===== src/rtl/serial_receiver_44bits.sv =====
// Serial-in, parallel-out deserializer: LSB-first frames with a valid/ready word output.
// Optional even-parity bit per frame and parity_err output when SERIAL_RX_PARITY_EN is defined.
module serial_receiver_44bits #(
    parameter int unsigned WIDTH = 44,
    parameter int unsigned CNT_W = 6
) (
    input  logic             clk,
    input  logic             rst_n,
    input  logic             in_data,
    input  logic             in_start,
    output logic [WIDTH-1:0] out_data,
    output logic             out_valid,
    input  logic             out_ready,
    output logic             overrun,
    output logic [CNT_W-1:0] workload
`ifdef SERIAL_RX_PARITY_EN
    ,
    output logic             parity_err
`endif
);

`ifdef SERIAL_RX_PARITY_EN
    // The trailing parity bit is not stored, so the shifter holds all data bits.
    localparam int unsigned SR_W = WIDTH;
    localparam int unsigned LOAD = WIDTH;
`else
    // The last data bit goes straight to out_data, so one bit less of storage.
    localparam int unsigned SR_W = WIDTH - 1;
    localparam int unsigned LOAD = WIDTH - 1;
`endif

    typedef enum logic {
        IDLE  = 1'b0,
        SHIFT = 1'b1
    } state_e;

    state_e             state_q, state_d;
    logic [SR_W-1:0]    sr_q, sr_d;
    logic [WIDTH-1:0]   data_q, data_d;
    logic               valid_q, valid_d;
    logic               ovr_q, ovr_d;
    logic [CNT_W-1:0]   cnt_q, cnt_d;
`ifdef SERIAL_RX_PARITY_EN
    logic               perr_q, perr_d;
`endif

    // State and datapath registers
    always_ff @(posedge clk or negedge rst_n) begin
        if (!rst_n) begin
            state_q <= IDLE;
            sr_q    <= '0;
            data_q  <= '0;
            valid_q <= 1'b0;
            ovr_q   <= 1'b0;
            cnt_q   <= '0;
`ifdef SERIAL_RX_PARITY_EN
            perr_q  <= 1'b0;
`endif
        end else begin
            state_q <= state_d;
            sr_q    <= sr_d;
            data_q  <= data_d;
            valid_q <= valid_d;
            ovr_q   <= ovr_d;
            cnt_q   <= cnt_d;
`ifdef SERIAL_RX_PARITY_EN
            perr_q  <= perr_d;
`endif
        end
    end

    // Next-state: frame sequencing, word completion and handshake
    always_comb begin
        state_d = state_q;
        sr_d    = sr_q;
        data_d  = data_q;
        valid_d = valid_q & ~out_ready;
        ovr_d   = 1'b0;
        cnt_d   = cnt_q;
`ifdef SERIAL_RX_PARITY_EN
        perr_d  = perr_q;
`endif
        case (state_q)
            IDLE: begin
                if (in_start) begin
                    sr_d    = {in_data, sr_q[SR_W-1:1]};
                    cnt_d   = CNT_W'(LOAD);
                    state_d = SHIFT;
                end
            end
            SHIFT: begin
                cnt_d = cnt_q - CNT_W'(1);
                if (cnt_q == CNT_W'(1)) begin
`ifdef SERIAL_RX_PARITY_EN
                    data_d = sr_q;
                    perr_d = (^sr_q) ^ in_data;
`else
                    sr_d   = {in_data, sr_q[SR_W-1:1]};
                    data_d = {in_data, sr_q};
`endif
                    valid_d = 1'b1;
                    ovr_d   = valid_q & ~out_ready;
                    state_d = IDLE;
                end else begin
                    sr_d = {in_data, sr_q[SR_W-1:1]};
                end
            end
            default: state_d = IDLE;
        endcase
    end

    assign out_data  = data_q;
    assign out_valid = valid_q;
    assign overrun   = ovr_q;
    assign workload  = cnt_q;
`ifdef SERIAL_RX_PARITY_EN
    assign parity_err = perr_q;
`endif

endmodule


===== config.mk =====
export PLATFORM = ihp-sg13g2
export DESIGN_NAME = serial_receiver_44bits
export DESIGN_NICKNAME = d
export VERILOG_FILES = /design/src/rtl/serial_receiver_44bits.sv
export SDC_FILE = /design/constraint.sdc
export NUM_CORES = 1
export LEC_CHECK = 0
export BUFFER_PORTS_ARGS = -buffer_cell sg13g2_buf_2
export CAP_MARGIN = 20
export CORE_ASPECT_RATIO = 0.5
export CORE_UTILIZATION = 35
export DETAILED_ROUTE_END_ITERATION = 7
export MAX_ROUTING_LAYER = Metal4
export RECOVER_POWER = 100
export SYNTH_ARGS = -nofsm -noshare
export SYNTH_HDL_FRONTEND = slang
export SYNTH_SLANG_ARGS = --single-unit
export TNS_END_PERCENT = 20

===== constraint.sdc =====
create_clock -name clk -period 2.8 [get_ports clk]
set_clock_uncertainty 0.1 [all_clocks]
set_input_delay 0.28 -clock clk [delete_from_list [all_inputs] [get_ports clk]]
set_output_delay 0.28 -clock clk [all_outputs]
set_load 0.01 [all_outputs]

Word-level counts from Yosys, hierarchy flattened. Index checks and enable logic that the tools add are counted.

RAM bits: 0. Input port bits: 5. Flip-flop bits (word level): 96. ROM bits: 0. Output and inout port bits: 52. Latch bits: 0. Memories: 0.

Shift operators: 0. Reduce and logical (&&, ||, !) cells: 1. Bitwise operators: 3. Equal/unequal tests: 2. Divide/modulo/power cells: 0. $lt $le $gt $ge: 0. Add/subtract/negate cells: 1. $mul: 0. Muxes and demuxes: 11.

Operators by type and width (number): 43-bit case mux with 2 select lines (1); 43-bit 2-to-1 mux (1); 6-bit case mux with 2 select lines (1); 6-bit by 1-bit == test with 1-bit output (second input constant) (1); 1-bit 2-to-1 mux (6); 6-bit 2-to-1 mux (1); 6-bit by 1-bit subtractor with 6-bit output (second input constant) (1); 2-bit != test (second input constant) (1); 1-bit inverter (2); 1-bit case mux with 2 select lines (1); 2-bit AND reduction (1); 1-bit AND (1).

Depth between registers and ports, before layout. Gate-level depths: netlist (run 1).

Depth in word-level cells: 4. Gate-level depth with buffers: 5.

Worst setup path after synthesis (run 1). OpenSTA, ideal clock, no wires.

Path type: input -> register. Start: in in_start. End: reg sr_q[10]. Arrival time: 0.901 ns. Path slack: 1.678 ns. Path buffers: 2. Stages: 4. Path through: nor2_1 buf_2 buf_1 mux2_1.

Longest elaborated chain between the ends: 1.

RTL lines: from (decl) (line 10) `input logic in_start,`; 2-bit != test (no source line); to (signal assigned) (line 61) `sr_q <= sr_d;`; to (decl) (line 38) `logic [SR_W-1:0] sr_q, sr_d;`.

Every way passes these cells. A chain may end at the register's enable or synchronous reset.

Worst setup path in the final report (run 1).
Start: reg cnt_q[2] (netlist: workload[2]). End: reg data_q[0] (netlist: out_data[0]).

Longest elaborated chain between the ends: 2.

RTL lines: from (decl) (line 42) `logic [CNT_W-1:0] cnt_q, cnt_d;`; from (signal assigned) (line 65) `cnt_q <= cnt_d;`; 6-bit by 1-bit == test with 1-bit output (line 93) `if (cnt_q == CNT_W'(1)) begin`; 2-bit AND reduction (no source line); to (signal assigned) (line 62) `data_q <= data_d;`; to (decl) (line 39) `logic [WIDTH-1:0] data_q, data_d;`.

Every way passes these cells.

==> impl_metrics.csv, run 1 <==
group,metric,value,unit
run_status,status,"finished with violations",
run_status,violations,"fanout limit",
worst_setup_path,critical_path.n_buffers_inverters,2,
worst_setup_path,worstPathCellList,"nor3_1, nand4_1, buf_1, buf_1, mux2_1",
worst_setup_path,timing.critical_path.required,2.87,ns
die,inserted_tap_cell_count,0,
die,ios,57,
yosys,synthMostInstantiatedCell,"sg13g2_dfrbpq_1",
placed_design,place_hpwl,7480,um
clocking,cts_setup_buffers,0,
yosys,synth_top_cell_area_share,0.699,
route,route.detailed.vias_per_inst,6.30,
yosys,synth.avg_cell_area,29.4,um2
yosys,yosysSeqAreaShare,0.699,
worst_setup_path,worst_setup_path_end_kind,"flop",
clocking,ctsRootBufferMaster,"sg13g2_buf_8",
worst_setup_path,worstSetupStartpointType,"flop",
cells_and_area,layout.nets,327,
sta,final-setup-viol-count,0,
clocking,clock_latency_on_the_worst_skew_pair,0.29,ns
yosys,yosysUniqueCellTypes,21,
yosys,yosys-top-cells-count,"96 x sg13g2_dfrbpq_1, 88 x sg13g2_mux2_1, 6 x sg13g2_buf_1, 6 x sg13g2_nor2_1, 4 x sg13g2_buf_4",
clocking,cts-resized-gates,0,
clocking,cts.clk_slew.worst_paths,0.03,ns
yosys,netlist_instances,229,
yosys,synth_area_leaders,"sg13g2_dfrbpq_1 70%, sg13g2_mux2_1 24%, sg13g2_buf_4 0.86%, sg13g2_buf_1 0.65%, sg13g2_nor2_1 0.65%",
route,detail_route.first_pass.iterations,4,
yosys,mappedNetlistNets,234,
worst_setup_path,cpLargestDelayFamily,"simple AND/OR/NAND/NOR gates",
die,core,18500,um2
clocking,cts_num_sinks,96,
global_routing,grt_pass1_vias,2309,
global_routing,grt_overflow_total,0,
placed_design,placement.io_buffers,56,
yosys,yosysTopAreaCell,"sg13g2_dfrbpq_1",
worst_setup_path,slowest_stage_delay_on_critical_path,0.37,ns
route,dr.first_iter.drc_count,109,
die,row_count,25,
die,die-area,30700,um2
sta,unrepaired_setup_endpoints_after_global_routing,"no",
sta,slew_at_the_pin_closest_to_its_max_slew_limit,0.353,ns
worst_setup_path,slowest_stage,"sg13g2_nand4_1",
route,route.vias.total,2017,
global_routing,global_route.usage.total,0.0631,
die,floorplan.die.height,133,um
yosys,synth_seq_cells,96,
yosys,dominantRegCellSynth,"sg13g2_dfrbpq_1",
cells_and_area,diodes,0,
route,totalWireLength,10100,um
global_routing,maximum_number_of_pins_on_one_net_before_global_route_repair,17,
yosys,syn_area,6730,um2
cells_and_area,area.growth.synth_to_final,18.6,%
sta,final_max_slew_viol_count,0,
worst_setup_path,worst-path-max-fanout,8,
route,drtAntennaViolNets,0,
sta,max_clock_freq,602,MHz
sta,fin_crit,1.66,ns
global_routing,grt_antenna_before_repair,0,
cells_and_area,fin_cells,320,
min_path,hp-class,"in -> reg",
sta,pins_over_their_fanout_limit,1,
cells_and_area,ratio_of_cells_with_drive_above_1_in_the_final_layout,0.0625,
power,powerDensity,641,nW/um2
sta,layout_worst_path_cycle_share,0.594,
sta,timing.max_slew.rel_slack,0.859,
sta,timing.final.hold_violations,0,
worst_setup_path,arrival,1.73,ns
die,die_x_extent,231,um
flow_run,max_cap_violations,0,
route,routedWlPerCell,31.5,um
worst_setup_path,crit_type,"reg -> reg",
cells_and_area,layout.core_utilization,0.431,
clocking,cts_hold_buf,0,
sta,timing.hold.ws,0.0776,ns
die,start_util,0.364,
clocking,tritoncts,"built",
placed_design,gp_routability_congestion,0.568,
sta,fin_setup_tns,0,ns
global_routing,first_pass_grt_wire_length,16000,um
yosys,synth_warnings,1,
clocking,tritoncts.num_buffers,17,
power,leakage,718,nW
power,power.ir.vdd_worst,5.35,mV
worst_setup_path,crit_top_cell,"sg13g2_buf_1",
clocking,clock_path_buffers,2,
route,remaining_drc_errors,0,
clocking,cts_htree_levels,4,
placed_design,numPlacedInstances,303,
placed cells by master (no fill, tap or decap), types with 3 or more instances in the layout:
master / count
sg13g2_nor2_1: 6
sg13g2_buf_1: 83
sg13g2_nand2b_1: 3
sg13g2_mux2_1: 88
sg13g2_dfrbpq_1: 96
sg13g2_buf_16: 16
sg13g2_buf_2: 3
sg13g2_nor3_1: 4
worst reg2reg max path, stage delays in order, from the launching register on:
cell	delay (ns)
sg13g2_dfrbpq_1	0.20
sg13g2_nor3_1	0.20
sg13g2_nand4_1	0.37
sg13g2_buf_1	0.28
sg13g2_buf_1	0.21
sg13g2_mux2_1	0.17
cells by family after synthesis:
family / Yosys count / share of synthesized area
compound gates: 5 / 0.00700
xor+xnor: 1 / 0.00216
buf+inv: 14 / 0.0194
flops: 96 / 0.699
mux: 88 / 0.237
simple gates: 25 / 0.0353
stage by stage:
| stage | worst slack (ns) | total power, mW | cell area, um2 |
|---|---|---|---|
| 4_1_cts | 1.18 | 5.24 | 8080 |
| 3_3_place_gp | 1.25 | 3.95 | 7340 |
| 2_1_floorplan | 1.68 | 3.54 | 6730 |
| 3_5_place_dp | 1.18 | 3.98 | 7340 |
| 6_report | 1.14 | 5.11 | 7980 |
| 5_1_grt | 1.00 | 5.35 | 7980 |
sequential cells by signal, summed over array words and instances (netlist names):
name,cells
out_data,44
out_valid,1
overrun,1
sr_q,43
state_q,1
workload,6
worst paths after layout:
path / startpoint / endpoint / slack, ns / cells past startpoint
max in group asynchronous: rst_n / sr_q[29] / 1.67 / 4
min in group asynchronous: rst_n / out_data[20] / 0.12 / 1
min: out_ready / overrun / 0.08 / 3
min reg2reg: out_valid / overrun / 0.19 / 2
max reg2reg: workload[2] / out_data[0] / 1.14 / 5
max: workload[2] / out_data[0] / 1.14 / 5
layout make-up:
type,instances,area [um2]
inverter,2,10.9
sequential,96,4700
clock buffer,17,749
timing repair buffer,86,630
fill,1054,10500
multi-input combinational,119,1890
power by group:
part	internal, mW	switching, mW	total, mW
registers	2.72	0.275	3.00
clock network	0.854	0.388	1.24
logic	0.521	0.354	0.876
total	4.10	1.02	5.11
per-layer routing:
layer   global-route usage  up-vias  wire length, um
Metal1                   -     1074                -
Metal3              0.0682        8             4050
Metal2               0.119      935             5980
Metal4                   0        0               49
Metal5                   -        -                0
Power figures use the tool's default switching activity.
==> run 2: changes to the inputs <==
clock period = 1.7 ns   (was 2.8 ns; I/O delays follow)
==> run 2 against run 1 <==
The flow still finishes with violations (fanout limit). Global-route usage decreased by 0.11 points. Via count increased by 2.0%. Non-clock buffer count increased by 12. Hold slack improved by 0.040 ns. Fmax increased by 15%. Setup slack got worse by 0.88 ns. Routed wire length decreased by 1.8%. Clock-buffer cell count unchanged. Final area increased by 1.4%. Register-to-register slack got worse by 0.88 ns. Clock power increased by 65%. Largest power group unchanged.
==> impl_metrics.csv, run 2 (synthesis gave the netlist of run 1 again) <==
group,metric,value,unit
cells_and_area,layout_commonest_cell,"sg13g2_dfrbpq_1",
clocking,cts-resized-gates,0,
min_path,hp-class,"in -> async",
die,die-area,30700,um2
flow_run,max_cap_violations,0,
placed_design,gp_routability_congestion,0.559,
route,route.detailed.vias_per_inst,6.20,
die,floorplan.die.height,133,um
sta,timing.max_slew.rel_slack,0.904,
clocking,ctsRootBufferMaster,"sg13g2_buf_8",
clocking,tritoncts.num_buffers,17,
worst_setup_path,worstSetupStartpointType,"flop",
die,start_util,0.364,
worst_setup_path,timing.critical_path.from,"workload[2]",
clocking,cts_num_sinks,96,
placed_design,place_hpwl,7550,um
cells_and_area,diodes,0,
global_routing,maximum_number_of_pins_on_one_net_before_global_route_repair,17,
global_routing,grt_pass1_vias,2335,
sta,slew_at_the_pin_closest_to_its_max_slew_limit,0.241,ns
clocking,cts_setup_buffers,0,
sta,fin_crit,1.44,ns
route,wirelength_metal2,5850,um
clocking,clock_path_buffers,2,
power,powerDensity,1040,nW/um2
die,die_x_extent,231,um
worst_setup_path,worst-path-max-fanout,8,
placed_design,placement.io_buffers,56,
power,finalPower,8.41,mW
cells_and_area,largest_register_ffs,44,
die,row_count,25,
sta,final-setup-viol-count,0,
worst_setup_path,crit_end,"out_data[29]",
sta,max_clock_freq,695,MHz
worst_setup_path,r2r_start,"workload[2]",
route,totalWireLength,9890,um
global_routing,grt_overflow_total,0,
worst_setup_path,timing.critical_path.required,1.77,ns
route,remaining_drc_errors,0,
cells_and_area,design_area,8090,um2
sta,layout_worst_path_cycle_share,0.847,
power,power.ir.vdd_worst,8.69,mV
power,leakage,715,nW
worst_setup_path,worst_r2r_path_depth,5,
die,core,18500,um2
sta,unrepaired_setup_endpoints_after_global_routing,"no",
global_routing,first_pass_grt_wire_length,15700,um
worst_setup_path,worst_setup_path_end_kind,"flop",
cells_and_area,area.growth.synth_to_final,20.3,%
worst_setup_path,r2r_end,"out_data[29]",
die,ios,57,
run_status,violations,"fanout limit",
cells_and_area,ratio_of_cells_with_drive_above_1_in_the_final_layout,0.0572,
route,dr.first_iter.drc_count,114,
route,routedWlPerCell,29.8,um
route,metal4WireLength,40,um
die,inserted_tap_cell_count,0,
route,route.top_layer_used,"Metal4",
global_routing,grt_antenna_before_repair,0,
clocking,clock_latency_on_the_worst_skew_pair,0.29,ns
worst_setup_path,crit_type,"reg -> reg",
sta,fin_setup_tns,0,ns
clocking,cts.clk_slew.worst_paths,0.03,ns
worst_setup_path,arrival,1.51,ns
route,detail_route.first_pass.iterations,4,
cells_and_area,layout.nets,339,
route,route.vias.total,2057,
placed_design,placed_cell_area,7410,um2
cells_and_area,mostFrequentLayoutCells,"96 x sg13g2_dfrbpq_1, 93 x sg13g2_buf_1, 88 x sg13g2_mux2_1",
route,drtAntennaViolNets,0,
clocking,cts_htree_levels,4,
sta,final_max_slew_viol_count,0,
sta,pins_over_their_fanout_limit,1,
sta,timing.final.hold_violations,0,
worst_setup_path,ff2ff_setup_slack,0.26,ns
clocking,cts_hold_buf,3,
clocking,tritoncts,"built",
run_status,status,"finished with violations",
global_routing,global_route.usage.total,0.0620,
route,wl_metal3,3990,um
-- run 2: area by class of cell --
cell class | count | area, um2
clock buffers | 17 | 749
multi-input cells | 119 | 1890
fillers | 1043 | 10400
inverters | 2 | 10.9
repair buffers | 98 | 742
flip-flops and latches | 96 | 4700
-- run 2: stage by stage --
step                       util  cells  worst slack, ns  hold slack, ns
after floorplan               -    229            0.630           0.167
after global placement    0.400    312            0.399           0.177
after detailed placement  0.400    312            0.332           0.186
after CTS                 0.444    332            0.333          0.0289
after global routing      0.437    332            0.145           0.124
final                     0.437    332            0.260           0.118
-- run 2: worst max-delay path, cell delays in order (launching register included) --
cell and delay, ns:
sg13g2_dfrbpq_1 0.20, sg13g2_nor3_1 0.21, sg13g2_nand4_1 0.24, sg13g2_buf_1 0.19, sg13g2_buf_1 0.21, sg13g2_mux2_1 0.17
-- run 2: worst min path at each step --
stage / end
2_1_floorplan: out_data[0]
3_3_place_gp: overrun
3_5_place_dp: overrun
4_1_cts: out_data[21]
5_1_grt: out_data[21]
6_report: out_data[21]
-- run 2: metal layers --
layer	up-vias	track usage
Metal5	-	-
Metal4	0	0
Metal3	14	0.0645
Metal2	941	0.121
Metal1	1102	-
-- run 2: power by group --
group	switching, mW	internal, mW
logic	0.588	0.867
clock network	0.631	1.41
registers	0.442	4.48
==> run 3: changes to the inputs <==
ABC_AREA = 1   (was unset)
clock period = 1.4 ns   (was 1.7 ns; I/O delays follow)
==> run 3 against run 2 <==
Die area rose by 4.0%. Global-route usage increased by 0.48 points. The run still ends with fanout limit unresolved. Utilization decreased by 0.85 points. Largest power group unchanged. Register-to-register slack worse by 0.15 ns. Clock power rose by 22%. Synthesized cell count grew 47%. Hold slack worse by 0.12 ns. Combinational power increased by 29%.
==> impl_metrics.csv, run 3 <==
group,metric,value,unit
placed_design,placement.io_buffers,56,
clocking,tritoncts.num_buffers,17,
power,comb_power_share,0.182,
worst_setup_path,worstSetupStartpointType,"flop",
worst_setup_path,critical_path.n_buffers_inverters,2,
yosys,netlist_instances,336,
global_routing,grt_antenna_before_repair,0,
placed_design,place_hpwl,8230,um
worst_setup_path,r2r_start,"state_q",
route,detail_route.first_pass.iterations,4,
sta,finalWorstSetupSlack,0.114,ns
sta,fin_setup_tns,0,ns
die,row_count,26,
placed_design,detailedPlace.worstSlack,0.108,ns
yosys,yosys-top-cells-count,"96 x sg13g2_dfrbpq_1, 94 x sg13g2_nor2_1, 44 x sg13g2_nor3_1",
power,netSwitchingFraction,0.220,
sta,timing.final.hold_violations,0,
yosys,dominantRegCellSynth,"sg13g2_dfrbpq_1",
die,core,19700,um2
worst_setup_path,slowest_stage,"sg13g2_buf_1",
worst_setup_path,crit_type,"reg -> reg",
power,p_int,8.11,mW
power,netSwitchingPower,2.29,mW
route,route.vias.total,2512,
die,floorplan.die.height,136,um
worst_setup_path,worst_setup_path_end_kind,"flop",
cells_and_area,fin_cells,444,
route,wirelength_metal2,6210,um
worst_setup_path,ff2ff_setup_slack,0.11,ns
placed_design,numPlacedInstances,424,
worst_setup_path,arrival,1.36,ns
worst_setup_path,worst_r2r_path_depth,4,
sta,fin_crit,1.29,ns
run_status,status,"finished with violations",
global_routing,first_pass_grt_wire_length,17800,um
yosys,synthMostInstantiatedCell,"sg13g2_dfrbpq_1",
cells_and_area,diodes,0,
worst_setup_path,r2r_end,"sr_q[12]",
yosys,synth_top_cell_area_share,0.665,
yosys,yosysSeqAreaShare,0.665,
worst_setup_path,worst-path-max-fanout,8,
worst_setup_path,cpLargestDelayFamily,"buffers and inverters",
cells_and_area,mostFrequentLayoutCells,"96 x sg13g2_buf_1, 96 x sg13g2_dfrbpq_1, 94 x sg13g2_nor2_1",
route,remaining_drc_errors,0,
route,wl_metal3,4580,um
sta,unrepaired_setup_endpoints_after_global_routing,"no",
worst_setup_path,crit_top_cell,"sg13g2_buf_1",
worst_setup_path,worstPathCellList,"nor2_2, buf_1, buf_1, mux2_1",
sta,timing.hold.ws,0.00154,ns
power,finalPower,10.4,mW
yosys,synth_area_leaders,"sg13g2_dfrbpq_1 66%, sg13g2_mux2_1 10%, sg13g2_nor2_1 9.6%, sg13g2_nor3_1 5.6%, sg13g2_buf_8 1.7%",
yosys,synth.avg_cell_area,21.0,um2
sta,final-setup-viol-count,0,
min_path,hp-class,"in -> reg",
worst_setup_path,cp.depth,4,
power,seq_power_share,0.580,
global_routing,grt_pass1_vias,2822,
route,route.detailed.vias_per_inst,5.66,
worst_setup_path,timing.critical_path.from,"state_q",
yosys,mappedNetlistNets,341,
global_routing,global_route.usage.total,0.0668,
sta,timing.max_slew.rel_slack,0.909,
sta,pins_over_their_fanout_limit,1,
die,inserted_tap_cell_count,0,
die,die-area,32000,um2
route,routedWlPerCell,24.4,um
die,die_x_extent,236,um
route,dr.first_iter.drc_count,145,
sta,max_clock_freq,778,MHz
sta,final_max_slew_viol_count,0,
route,totalWireLength,10800,um
die,start_util,0.359,
worst_setup_path,slowest_stage_delay_on_critical_path,0.24,ns
sta,slew_at_the_pin_closest_to_its_max_slew_limit,0.228,ns
worst_setup_path,crit_end,"sr_q[12]",
clocking,cts_setup_buffers,0,
power,powerDensity,1230,nW/um2
power,leakage,759,nW
clocking,clock_latency_on_the_worst_skew_pair,0.29,ns
yosys,yosysTopAreaCell,"sg13g2_dfrbpq_1",
clocking,cts_num_sinks,96,
route,drtAntennaViolNets,0,
power,power.clock.fraction,0.238,
clocking,ctsRootBufferMaster,"sg13g2_buf_8",
route,metal4WireLength,31,um
yosys,synth_warnings,1,
cells_and_area,area.growth.synth_to_final,19.6,%
clocking,clock_path_buffers,2,
yosys,synth_seq_cells,96,
cells_and_area,ratio_of_cells_with_drive_above_1_in_the_final_layout,0.0721,
flow_run,max_cap_violations,0,
global_routing,grt_overflow_total,0,
clocking,cts_htree_levels,4,
placed_design,gp_routability_congestion,0.547,
cells_and_area,largest_register_ffs,44,
clocking,tritoncts,"built",
worst_setup_path,timing.critical_path.required,1.47,ns
die,ios,57,
yosys,syn_area,7070,um2
min_path,timing.hold.worst.start,"in_start",
cells_and_area,layout.nets,451,
power,power.ir.vdd_worst,9.94,mV
clocking,cts.clk_slew.worst_paths,0.03,ns
run_status,violations,"fanout limit",
global_routing,maximum_number_of_pins_on_one_net_before_global_route_repair,17,
sta,layout_worst_path_cycle_share,0.918,
yosys,yosysUniqueCellTypes,18,
## run 3: cell count changes after synthesis, sizes merged, moves of 4 or more
cell / before / now
nor2: 6 / 97
mux2: 88 / 39
nor3: 4 / 44
nand2: 2 / 15
buf: 12 / 20
inv: 2 / 9
o21ai: 2 / 6
## run 3: what timing repair did
action,in CTS,in global routing
hold buffers,3,0
gates resized for setup,0,1
endpoints found under the setup margin,0,1
hold endpoints to repair,7,0
## run 3: kinds of logic (layout without fill, tap and decap cells)
logic type             after synthesis  count (layout)  share of synthesized area
AO/OA/AOI/OAI                        9               9                     0.0118
XOR/XNOR                             1               1                    0.00205
buffers and inverters               29             137                     0.0400
flip-flops                          96              96                      0.665
multiplexers                        39              39                      0.100
AND/OR/NAND/NOR                    162             162                      0.181
## run 3: layout make-up
class	instances	area [um2]
Fill cell	1169	11300
Sequential cell	96	4700
Multi-Input combinational cell	211	2090
Timing Repair Buffer	111	869
Clock buffer	17	749
Inverter	9	49.0
## run 3: how the worst min path moves through the flow
stage / endpoint / slack, ns / cells after the start
after floorplan: out_data[0] / 0.14 / 0
after global placement: overrun / 0.19 / 2
after detailed placement: overrun / 0.19 / 2
after CTS: sr_q[41] / 0.009 / 4
after global routing: sr_q[41] / 0.007 / 4
final: sr_q[41] / 0.002 / 4
## run 3: metal layers
layer,vias to the layer above,share of wire,track usage
Metal1,1405,-,-
Metal2,1099,0.57,0.122
Metal3,8,0.42,0.0753
Metal4,0,0.0029,0
Metal5,-,0,-
## run 3: stage by stage
step / cell area (um2) / util
finish: 8460 / 0.429
floorplan: 7070 / -
detailed placement: 7780 / 0.395
global placement: 7770 / 0.394
global route: 8460 / 0.429
CTS: 8580 / 0.435
## run 3: power by group through the flow
stage	combinational, mW	sequential, mW	clock [mW]
final	1.89	6.03	2.48
after CTS	2.09	6.07	2.52
after floorplan	1.08	6.09	0
after global routing	2.16	6.18	2.64
after detailed placement	2.08	6.09	0
after global placement	2.04	6.08	0
## run 3: tightest hold or removal path, delay by kind of cell
| family | cells | cell delay, ns |
|---|---|---|
| buffers and inverters | 1 | 0.06 |
| AND/OR/NAND/NOR | 2 | 0.11 |
| AO/OA/AOI/OAI | 1 | 0.04 |
